File: src/rtl/tag_engine.sv
// tag_engine: time-tags synchronised detector edges into a record FIFO and streams records LSB-byte first.
// Optional TAG_WRAP_MARKER_EN writes a marker record whenever the running timestamp wraps.
module tag_engine #(
  parameter int NUM_DET    = 4,
  parameter int TS_WIDTH   = 36,
  parameter int LASER_W    = 4,
  parameter int FIFO_DEPTH = 16
) (
  input  logic                                clk,
  input  logic                                rst_n,
  input  logic [NUM_DET-1:0]                  detectors,
  input  logic [(LASER_W>0?LASER_W:1)-1:0]    laser_en,
  input  logic                                start_det,
  input  logic                                stop_det,
  input  logic                                reset_counter,
  output logic                                running,
  output logic                                data_avail,
  output logic [7:0]                          data,
  input  logic                                data_ack,
  input  logic                                request_length,
  output logic [15:0]                         length,
  output logic [15:0]                         dropped
);
  localparam int REC_W = 8*((LASER_W+NUM_DET+TS_WIDTH+7)/8);
  localparam int NB    = REC_W/8;
  localparam int IW    = $clog2(NB);
  localparam int AW    = $clog2(FIFO_DEPTH);

  typedef enum logic {IDLE, SHIFT} state_t;

  logic [NUM_DET-1:0]  r_s1, r_s2, r_prev;
  logic [1:0]          r_arm;
  logic [TS_WIDTH-1:0] r_ts;
  logic                r_running;
  logic [AW:0]         r_wr_ptr, r_rd_ptr;
  logic [REC_W-1:0]    r_mem [FIFO_DEPTH];
  logic [15:0]         r_cnt, r_length, r_dropped;
  state_t              r_state, w_next;
  logic [IW-1:0]       r_idx, w_idx_next;
  logic                w_pop;

  logic [NUM_DET-1:0]  w_edge, w_rec_edge;
  logic [TS_WIDTH-1:0] w_rec_ts;
  logic [REC_W-1:0]    w_rec, w_head;
  logic                w_hit, w_wrap, w_full, w_empty, w_push, w_more;
  logic [1:0]          w_ndrop;
  logic [16:0]         w_dsum;
  logic [AW:0]         w_cnt;

  // Edges stay masked until the synchroniser has settled after reset, so inputs already high are not seen as edges.
  assign w_edge = r_s2 & ~r_prev & {NUM_DET{&r_arm}};
  assign w_hit  = r_running & |w_edge;
`ifdef TAG_WRAP_MARKER_EN
  assign w_wrap = r_running & ~reset_counter & &r_ts;
`else
  assign w_wrap = 1'b0;
`endif
  assign w_cnt      = r_wr_ptr - r_rd_ptr;
  assign w_empty    = r_wr_ptr == r_rd_ptr;
  assign w_full     = w_cnt == (AW+1)'(FIFO_DEPTH);
  assign w_more     = w_cnt != (AW+1)'(1);
  assign w_push     = (w_hit | w_wrap) & ~w_full;
  assign w_ndrop    = {1'b0, w_hit & (w_wrap | w_full)} + {1'b0, w_wrap & w_full};
  assign w_dsum     = {1'b0, r_dropped} + 17'(w_ndrop);
  assign w_rec_edge = w_wrap ? '0 : w_edge;
  assign w_rec_ts   = w_wrap ? '0 : r_ts;

  generate
    if (LASER_W > 0) begin : g_laser
      assign w_rec = REC_W'({laser_en, w_rec_edge, w_rec_ts});
    end else begin : g_nolaser
      assign w_rec = REC_W'({w_rec_edge, w_rec_ts});
    end
  endgenerate

  assign w_head     = r_mem[r_rd_ptr[AW-1:0]];
  assign running    = r_running;
  assign data_avail = r_state == SHIFT;
  assign data       = (r_state == SHIFT) ? w_head[{r_idx, 3'b000} +: 8] : 8'h00;
  assign length     = r_length;
  assign dropped    = r_dropped;

  always_ff @(posedge clk)
    if (w_push) r_mem[r_wr_ptr[AW-1:0]] <= w_rec;

  always_ff @(posedge clk or negedge rst_n)
    if (!rst_n) begin
      r_s1      <= '0;
      r_s2      <= '0;
      r_prev    <= '0;
      r_arm     <= '0;
      r_ts      <= '0;
      r_running <= 1'b0;
      r_wr_ptr  <= '0;
      r_rd_ptr  <= '0;
      r_cnt     <= '0;
      r_length  <= '0;
      r_dropped <= '0;
      r_state   <= IDLE;
      r_idx     <= '0;
    end else begin
      r_s1      <= detectors;
      r_s2      <= r_s1;
      r_prev    <= r_s2;
      r_arm     <= &r_arm ? r_arm : r_arm + 2'd1;
      r_ts      <= reset_counter ? '0 : r_running ? r_ts + 1'b1 : r_ts;
      r_running <= stop_det ? 1'b0 : start_det ? 1'b1 : r_running;
      r_wr_ptr  <= w_push ? r_wr_ptr + 1'b1 : r_wr_ptr;
      r_rd_ptr  <= w_pop ? r_rd_ptr + 1'b1 : r_rd_ptr;
      r_dropped <= w_dsum[16] ? 16'hFFFF : w_dsum[15:0];
      if (request_length) begin
        r_length <= r_cnt;
        r_cnt    <= {15'd0, w_push};
      end else if (w_push && !(&r_cnt)) r_cnt <= r_cnt + 16'd1;
      r_state   <= w_next;
      r_idx     <= w_idx_next;
    end

  // The head record is read in place and only popped after its last byte is acked.
  always_comb begin
    w_next     = r_state;
    w_idx_next = r_idx;
    w_pop      = 1'b0;
    if (r_state == IDLE) begin
      w_next     = w_empty ? IDLE : SHIFT;
      w_idx_next = '0;
    end else if (data_ack) begin
      w_pop      = r_idx == IW'(NB-1);
      w_idx_next = w_pop ? '0 : r_idx + 1'b1;
      w_next     = (w_pop && !w_more) ? IDLE : SHIFT;
    end
  end
endmodule

File: config.mk
export PLATFORM = ihp-sg13g2
export DESIGN_NAME = tag_engine
export DESIGN_NICKNAME = d
export VERILOG_FILES = /design/src/rtl/tag_engine.sv
export SDC_FILE = /design/constraint.sdc
export NUM_CORES = 1
export LEC_CHECK = 0
export ABC_AREA = 1
export BUFFER_PORTS_ARGS = -buffer_cell sg13g2_buf_1
export CAP_MARGIN = 20
export CORE_AREA = 20 20 357 360
export CTS_CLUSTER_SIZE = 5
export DETAILED_ROUTE_END_ITERATION = 10
export DIE_AREA = 0 0 377 380
export GPL_ROUTABILITY_DRIVEN = 0
export GPL_TIMING_DRIVEN = 0
export PLACE_DENSITY = 0.86
export SLEW_MARGIN = 0
export SYNTH_ARGS = -nofsm -noshare
export SYNTH_HDL_FRONTEND = slang
export SYNTH_SLANG_ARGS = --single-unit
File: constraint.sdc
create_clock -name clk -period 2.4 [get_ports clk]
set_input_delay 0 -clock clk [delete_from_list [all_inputs] [get_ports clk]]
set_output_delay 0 -clock clk [all_outputs]
set_load 0.03 [all_outputs]
File: ihp-sg13g2_excerpts/config.mk
# From ihp-sg13g2/config.mk (excerpt)
# A value set with ?= is a default, which the design's own settings replace.
export DONT_USE_CELLS += \
sg13g2_lgcp_1 \
sg13g2_sighold \
sg13g2_slgcp_1 \
sg13g2_dfrbp_2
export MIN_ROUTING_LAYER    ?= Metal2
export MAX_ROUTING_LAYER    ?= Metal5
File: ihp-sg13g2_excerpts/tech.lef
# From ihp-sg13g2/lef/sg13g2_tech.lef (excerpt)
LAYER Metal2
  TYPE ROUTING ;
  DIRECTION VERTICAL ;
  PITCH 0.48 ;
  WIDTH 0.20 ;
END Metal2
LAYER Metal3
  TYPE ROUTING ;
  DIRECTION HORIZONTAL ;
  PITCH 0.42 ;
  WIDTH 0.20 ;
END Metal3
LAYER Metal4
  TYPE ROUTING ;
  DIRECTION VERTICAL ;
  PITCH 0.48 ;
  WIDTH 0.20 ;
END Metal4
LAYER Metal5
  TYPE ROUTING ;
  DIRECTION HORIZONTAL ;
  PITCH 0.42 ;
  WIDTH 0.20 ;
END Metal5
# From ihp-sg13g2/lef/sg13g2_stdcell.lef (excerpt)
SITE CoreSite
  CLASS CORE ;
  SIZE 0.48 BY 3.78 ;
END CoreSite
File: ihp-sg13g2_excerpts/setRC.tcl
# From ihp-sg13g2/setRC.tcl (excerpt)
# kohm/um and pF/um, for estimates until the routed wires are extracted.
set_layer_rc -layer Metal2 -resistance 2.53519E-03 -capacitance 1.69121E-04
set_layer_rc -layer Metal3 -resistance 1.54329E-03 -capacitance 1.82832E-04
set_layer_rc -layer Metal4 -resistance 6.31424E-04 -capacitance 1.66454E-04
set_layer_rc -layer Metal5 -resistance 6.84051E-04 -capacitance 8.57431E-05
set_wire_rc -signal -resistance 2.07259E-03 -capacitance 1.73072E-04
set_wire_rc -clock -resistance 2.48603E-03 -capacitance 1.44812E-04
File: ihp-sg13g2_excerpts/cells.lib
/* Parts of the Liberty data used for synthesis and timing (excerpt, values as in the source).
   Cells: for some kinds of gate, the type with the most instances after synthesis. Some cells of
   the worst setup path after layout are included. Some of that path's arcs have their delay table,
   in full. Further tables are examples, with their first few index points only. Everything else is
   left out. */
/* ihp-sg13g2/lib/sg13g2_stdcell_typ_1p20V_25C.lib */
library (sg13g2_stdcell_typ_1p20V_25C) {
  delay_model : table_lookup;
  capacitive_load_unit (1,pf);
  leakage_power_unit : "1pW";
  time_unit : "1ns";
  voltage_unit : "1V";
  nom_temperature : 25;
  nom_voltage : 1.2;
  operating_conditions (sg13g2_stdcell_typ_1p20V_25C) {
    process : 1;
    temperature : 25;
    voltage : 1.2;
  }
  power_lut_template (POWER_7x7ds1) {
    variable_1 : input_transition_time;
    variable_2 : total_output_net_capacitance;
  }
  lu_table_template (TIMING_DELAY_7x7ds1) {
    variable_1 : input_net_transition;
    variable_2 : total_output_net_capacitance;
  }
  power_lut_template (passive_POWER_7x1ds1) {
    variable_1 : input_transition_time;
  }
  cell (sg13g2_a21oi_1) {
    area : 9.072;
    cell_leakage_power : 114.477;
    pin (Y) {
      direction : "output";
      function : "!((A1*A2)+B1)";
    }
    pin (A1) {
      direction : "input";
      capacitance : 0.00301392;
      rise_capacitance : 0.00298592;
      fall_capacitance : 0.00304192;
    }
    pin (A2) {
      direction : "input";
      capacitance : 0.00304949;
      rise_capacitance : 0.00309582;
      fall_capacitance : 0.00300316;
    }
    pin (B1) {
      direction : "input";
      capacitance : 0.00287829;
      rise_capacitance : 0.0029488;
      fall_capacitance : 0.00280779;
    }
  }
  cell (sg13g2_buf_16) {
    area : 45.36;
    pin (X) {
      direction : "output";
      function : "A";
      timing () {
        related_pin : "A";
        timing_sense : positive_unate;
        timing_type : combinational;
        cell_fall (TIMING_DELAY_7x7ds1) {
          index_1 ("0.0186, 0.0966, 0.174, 0.3294, 0.6408, 1.263, 2.5074");
          index_2 ("0.001, 0.3744, 0.624, 1.0368, 1.728, 2.88, 4.8");
          values ( \
            "0.0631229, 0.12956, 0.165312, 0.223308, 0.320019, 0.480939, 0.749005", \
            "0.100157, 0.167888, 0.203552, 0.261638, 0.358405, 0.519348, 0.78702", \
            "0.124746, 0.194519, 0.230303, 0.288416, 0.385101, 0.546034, 0.813954", \
            "0.160312, 0.234926, 0.270804, 0.328902, 0.425571, 0.586231, 0.854067", \
            "0.208986, 0.292811, 0.329244, 0.386726, 0.482565, 0.643289, 0.910704", \
            "0.26891, 0.367907, 0.406347, 0.464199, 0.560185, 0.719694, 0.985989", \
            "0.346639, 0.465055, 0.50836, 0.569306, 0.66554, 0.826143, 1.0922" \
          );
        }
      }
    }
    pin (A) {
      direction : "input";
      capacitance : 0.0170499;
      rise_capacitance : 0.0173358;
      fall_capacitance : 0.016764;
    }
  }
  cell (sg13g2_dfrbpq_1) {
    area : 48.9888;
    cell_leakage_power : 510.516;
    pin (Q) {
      direction : "output";
      function : "IQ";
    }
    pin (CLK) {
      direction : "input";
      capacitance : 0.00276968;
      rise_capacitance : 0.00296935;
      fall_capacitance : 0.00253673;
      internal_power () {
        rise_power (passive_POWER_7x1ds1) {
          index_1 ("0.0186, 0.0966");
          values ( \
            "0.0110468, 0.0106605" \
          );
        }
      }
    }
    pin (D) {
      direction : "input";
      capacitance : 0.00141962;
      rise_capacitance : 0.00140953;
      fall_capacitance : 0.00142972;
    }
    pin (RESET_B) {
      direction : "input";
      capacitance : 0.00508666;
      rise_capacitance : 0.00509659;
      fall_capacitance : 0.00507838;
    }
    ff (IQ,IQN) {
      clear : "RESET_B'";
      clocked_on : "CLK";
      next_state : "D";
    }
  }
  cell (sg13g2_nand2_1) {
    area : 7.2576;
    cell_leakage_power : 81.2456;
    pin (Y) {
      direction : "output";
      function : "!(A*B)";
      internal_power () {
        related_pin : "B";
        rise_power (POWER_7x7ds1) {
          index_1 ("0.0186, 0.0966");
          index_2 ("0.001, 0.0234, 0.039");
          values ( \
            "0.00191815, 0.00206323, 0.00203896", \
            "0.00176814, 0.00192937, 0.00193448" \
          );
        }
      }
    }
    pin (A) {
      direction : "input";
      capacitance : 0.00288593;
      rise_capacitance : 0.00292764;
      fall_capacitance : 0.00284422;
    }
    pin (B) {
      direction : "input";
      capacitance : 0.00297812;
      rise_capacitance : 0.00309603;
      fall_capacitance : 0.0028602;
    }
  }
  cell (sg13g2_nand2_2) {
    area : 10.8864;
    pin (Y) {
      direction : "output";
      function : "!(A*B)";
      timing () {
        related_pin : "A";
        timing_sense : negative_unate;
        timing_type : combinational;
        cell_fall (TIMING_DELAY_7x7ds1) {
          index_1 ("0.0186, 0.0966, 0.174, 0.3294, 0.6408, 1.263, 2.5074");
          index_2 ("0.001, 0.0468, 0.078, 0.1296, 0.216, 0.36, 0.6");
          values ( \
            "0.027759, 0.128487, 0.194985, 0.3049, 0.488909, 0.795165, 1.30555", \
            "0.0486642, 0.169885, 0.237191, 0.347275, 0.531201, 0.837848, 1.34838", \
            "0.0604594, 0.205843, 0.277278, 0.388975, 0.572965, 0.879277, 1.39052", \
            "0.0763355, 0.262417, 0.345925, 0.467489, 0.655471, 0.962134, 1.4726", \
            "0.099341, 0.346731, 0.452737, 0.598365, 0.809961, 1.12933, 1.64114", \
            "0.131764, 0.467953, 0.607116, 0.796369, 1.05556, 1.42464, 1.97195", \
            "0.178595, 0.631576, 0.82412, 1.07624, 1.41814, 1.88283, 2.53313" \
          );
        }
      }
    }
    pin (A) {
      direction : "input";
      capacitance : 0.00559162;
      rise_capacitance : 0.00568422;
      fall_capacitance : 0.00549903;
    }
    pin (B) {
      direction : "input";
      capacitance : 0.00571313;
      rise_capacitance : 0.00595231;
      fall_capacitance : 0.00547395;
    }
  }
  cell (sg13g2_o21ai_1) {
    area : 9.072;
    cell_leakage_power : 126.64;
    pin (Y) {
      direction : "output";
      function : "!((A1+A2)*B1)";
    }
    pin (A1) {
      direction : "input";
      capacitance : 0.00337155;
      rise_capacitance : 0.00346418;
      fall_capacitance : 0.00327892;
    }
    pin (A2) {
      direction : "input";
      capacitance : 0.0033406;
      rise_capacitance : 0.00352754;
      fall_capacitance : 0.00315366;
    }
    pin (B1) {
      direction : "input";
      capacitance : 0.00320963;
      rise_capacitance : 0.00329962;
      fall_capacitance : 0.00311964;
    }
  }
}
# == Use of the excerpt's cells after synthesis ==
# synth_cell_usage
cell_type,n,total_area_um2
dfrbpq_1,817,40023.8
nand2_1,636,4615.8
o21ai_1,506,4590.4
a21oi_1,402,3646.9
nand2_2,16,174.2
buf_16,1,45.4
other types (29),1806,15661.5
total,4184,68758.1

# == Cell delays on the worst setup path of the routed design ==
# Loads are pin plus wire capacitance. Wire resistance can move a delay away from a plain table lookup.
# layout_launch
kind,reg-to-reg
launch_clk_at_ns,0.4628
# layout_arcs
cell_type,pins,edges,input_wire_delay_ns,in_slew_ns,load_cap_pF,cell_delay_ns
dfrbpq_1,CLK->Q,rise->rise,0.0000,0.0287,0.0197,0.2142
buf_8,A->X,rise->rise,0.0029,0.0875,0.0500,0.1074
xnor2_1,A->Y,rise->rise,0.0012,0.0393,0.0230,0.1912
nand2_2,B->Y,rise->fall,0.0024,0.2124,0.0133,0.1119
buf_2,A->X,fall->fall,0.0008,0.0705,0.0094,0.0963
nand2_2,B->Y,fall->rise,0.0009,0.0286,0.0120,0.0439
nor2_2,A->Y,rise->fall,0.0005,0.0446,0.0109,0.0462
nor2_2,A->Y,fall->rise,0.0008,0.0332,0.0156,0.0875
nor2b_2,A->Y,rise->fall,0.0011,0.0815,0.0148,0.0583
buf_1,A->X,fall->fall,0.0012,0.0413,0.0081,0.0797
buf_2,A->X,fall->fall,0.0005,0.0346,0.0108,0.0815
nand2_2,B->Y,fall->rise,0.0007,0.0295,0.0092,0.0401
(+2 left out),--,--,--,--,--,--
buf_16,A->X,fall->fall,0.0023,0.0289,0.0439,0.0741
inv_8,A->Y,fall->rise,0.0069,0.0262,0.0269,0.0268
nand2_2,A->Y,rise->fall,0.0023,0.0222,0.0323,0.0960
nor2_2,B->Y,fall->rise,0.0042,0.1153,0.0202,0.1257
buf_8,A->X,rise->rise,0.0033,0.1128,0.0492,0.1149
nand2_2,A->Y,rise->fall,0.0090,0.0432,0.0477,0.1363
buf_8,A->X,fall->fall,0.0117,0.1883,0.0360,0.1395
buf_8,A->X,fall->fall,0.0051,0.0358,0.0298,0.0801
buf_16,A->X,fall->fall,0.0044,0.0274,0.1982,0.0779
buf_16,A->X,fall->fall,0.0630,0.1344,0.0245,0.1162
buf_16,A->X,fall->fall,0.0018,0.0251,0.0812,0.0783
o21ai_1,A1->Y,fall->rise,0.0036,0.0310,0.0326,0.2902
# layout_capture
t_arrival_ns,3.2723
required_time_ns,2.6516
slack_ns,-0.6207

==> impl_metrics.env <==
export IMPL_p_clk_frac=0.313
export IMPL_drive_gt1_frac=0.168
export IMPL_taps=0
export IMPL_core_mm2=0.113
export IMPL_cts_sinks=817
export IMPL_grt_pass1_wl_um=408000
export IMPL_cts_max_path_buffers=4
export IMPL_holdWs_ns=0.182
export IMPL_pre_cts_ws_ns=-1.14
export IMPL_rr_worst_depth=25
export IMPL_internal_power_uw=41500
export IMPL_synth_seq_area_share=0.582
export IMPL_routed_via_density=9.42
export IMPL_netSwitchingFraction=0.335
export IMPL_clk_pin_slew_ns=0.03
export IMPL_start_kind="flip-flop"
export IMPL_required_ns=2.65
export IMPL_hold_end="length[15]"
export IMPL_wirelength_um=373000
export IMPL_tritoncts="done"
export IMPL_port_buffers=53
export IMPL_ir_worst_vdd_mv=17.3
export IMPL_multi_input_area_mm2=0.0259
export IMPL_wl_per_cell_um=65.4
export IMPL_hold_depth=4
export IMPL_finalPower_uw=62300
export IMPL_die_w_um=377
export IMPL_clk_latency_ns=0.48
export IMPL_p_switching_uw=20800
export IMPL_max_slew_worst_pin_slew_ns=0.528
export IMPL_final_nets=5721
export IMPL_max_slew_margin_rel=0.789
export IMPL_p_comb_frac=0.316
export IMPL_violations="design-rule violations, max-fanout violations, negative setup slack"
export IMPL_syn_area_per_cell_um2=16.4
export IMPL_cts_buffers=213
export IMPL_rows=89
export IMPL_dieHeight_um=380
export IMPL_drt_iter0_drc=13089
export IMPL_grt_usage=0.265
export IMPL_vias=53763
export IMPL_dpl_hpwl_um=174000
export IMPL_overflow=0
export IMPL_final_common_cell="dfrbpq_1"
export IMPL_critical_path_class="flip-flop to flip-flop"
export IMPL_hold_violations=0
export IMPL_drcViolationCount=54
export IMPL_r2r_start="r_wr_ptr[3]"
export IMPL_fin_util=0.869
export IMPL_ioPinCount=57
export IMPL_ys_types=35
export IMPL_rsz0062_at_grt="yes"
export IMPL_syn2layout_area_growth_pct=43.0
export IMPL_maxCapViolations=0
export IMPL_ys_seq_elements=817
export IMPL_netlist_area_mm2=0.0688
export IMPL_power_frac_seq=0.371
export IMPL_holdCritPathClass="input pin to flip-flop"
export IMPL_yosys_warnings=1
export IMPL_rrSetupSlack_ns=-0.62
export IMPL_fin_crit_ns=3.02
export IMPL_fillers=2026
export IMPL_rr_endpoint="r_mem[8][35]"
export IMPL_final_period_utilization=1.26
export IMPL_grt_max_degree=17
export IMPL_initial_core_util=0.607
export IMPL_fin_ws_ns=-0.621
export IMPL_ant_nets=0
export IMPL_status="finished, violations left"
export IMPL_antenna_found_initial=0
export IMPL_arrival_ns=3.27
export IMPL_setup_violations=750
export IMPL_power_density_mw_per_mm2=634
export IMPL_layout_common_cells="dfrbpq_1, tiehi, nand2_1"
export IMPL_drt_pass1_iter_count=11
export IMPL_hp_start="request_length"
export IMPL_cts_root_buf="buf_16"
export IMPL_max_freq_mhz=331
export IMPL_h_tree_depth=5
export IMPL_drv_slew=0
export IMPL_end_kind="flip-flop"
export IMPL_skew_ns=0.0522
export IMPL_first_global_vias=42263
export IMPL_leakagePower_uw=2.26
export IMPL_drv_fanout=1
export IMPL_setup_tns_ns=-195.14
export IMPL_postSynthCellCount=4184
export IMPL_register_area_mm2=0.0400
export IMPL_n_antenna_cell=0
export IMPL_die_area_mm2=0.143
export IMPL_cp_max_fo=8
## metal layers
layer	up-vias	routed length, µm	GRT usage
Metal1	17039	-	-
Metal2	23206	115000	0.546
Metal3	9643	120000	0.345
Metal4	3875	109000	0.184
Metal5	-	29200	0.0248
## worst max-delay path, stage by stage (launching register included)
cell and delay (ns):
dfrbpq_1 0.21, buf_8 0.11, xnor2_1 0.19, nand2_2 0.11
buf_2 0.10, nand2_2 0.04, nor2_2 0.05, nor2_2 0.09
nor2b_2 0.06, buf_1 0.08, buf_2 0.08, nand2_2 0.04
nand2_2 0.06, buf_8 0.09, buf_16 0.07, inv_8 0.03
nand2_2 0.10, nor2_2 0.13, buf_8 0.11, nand2_2 0.14
buf_8 0.14, buf_8 0.08, buf_16 0.08, buf_16 0.12
buf_16 0.08, o21ai_1 0.29
## power by group through the flow
stage / Clock [µW] / Combinational, µW / Sequential [µW]
3_5_place_dp: 0 / 11600 / 22600
2_1_floorplan: 0 / 6060 / 22300
4_1_cts: 18300 / 14800 / 22500
6_report: 19500 / 19700 / 23100
5_1_grt: 19500 / 18700 / 23100
3_3_place_gp: 0 / 10300 / 22500
## stage by stage
stage               instance area, µm²  instances
floorplan                        73900       4887
global placement                 74200       4940
detailed placement               76900       5303
CTS                              91000       5578
global route                     98300       5709
finish                           98300       5709
## flip-flops by register name, summed over array words and instances, names as in the netlist
register	cells
r_s2	4
dropped	16
r_mem	704
r_wr_ptr	5
r_prev	4
running	1
data_avail	1
length	16
r_cnt	16
r_idx	3
r_rd_ptr	5
r_arm	2
r_ts	36
r_s1	4
## cell usage after synthesis, drive strengths merged
library cell,count,area (µm²)
a221oi,7,102
nor2b,8,83.5
and2,3,27.2
or3,1,12.7
a21o,6,76.2
a22oi,59,640
nor2,317,2320
nand4,7,76.2
nand3b,3,38.1
nor4,13,142
xnor2,15,218
xor2,4,58.1
and3,1,12.7
o21ai,506,4590
dfrbpq,817,40000
inv,137,764
a21oi,402,3650
nor3,63,593
tiehi,1,7.26
nand2,652,4790
nand3,426,3860
buf,365,2820
mux2,53,962
nand2b,318,2890
## cell type report
type / count / area share
sequential: 817 / 0.407
timing repair buffer: 611 / 0.108
clock buffer: 218 / 0.100
buffer: 358 / 0.0611
inverter: 137 / 0.00825
tie: 704 / 0.0520
multi-input combinational: 2864 / 0.263
## timing repair
action,in CTS,in global routing
hold buffers,16,1
pin swaps,94,64
hold endpoints to repair,53,1
setup endpoints to repair,744,681
setup buffers,45,138
gates resized for setup,725,759
## kinds of logic after synthesis
kind of cell,after synthesis,synth area share
other,1,0.000106
DFF,817,0.582
buffers and inverters,502,0.0521
xor gates and xnor gates,19,0.00401
muxes,53,0.0140
AOI/OAI and AO/OA,980,0.132
and+or+nand+nor,1812,0.216
## worst max-delay path by stage
| stage | startpoint | end | slack [ns] | cells past startpoint |
|---|---|---|---|---|
| after global placement | rst_n | r_ts[22] | -0.71 | 1 |
| after global routing | r_wr_ptr[3] | dropped[9] | -0.55 | 24 |
| after floorplan | r_rd_ptr[1] | dropped[10] | 0.25 | 22 |
| after CTS | r_rd_ptr[1] | data[1] | -0.10 | 14 |
| final | r_wr_ptr[3] | r_mem[8][35] | -0.62 | 25 |
| after detailed placement | r_rd_ptr[2] | data[1] | -1.14 | 13 |
No activity file was read; power rests on OpenSTA's default activity.
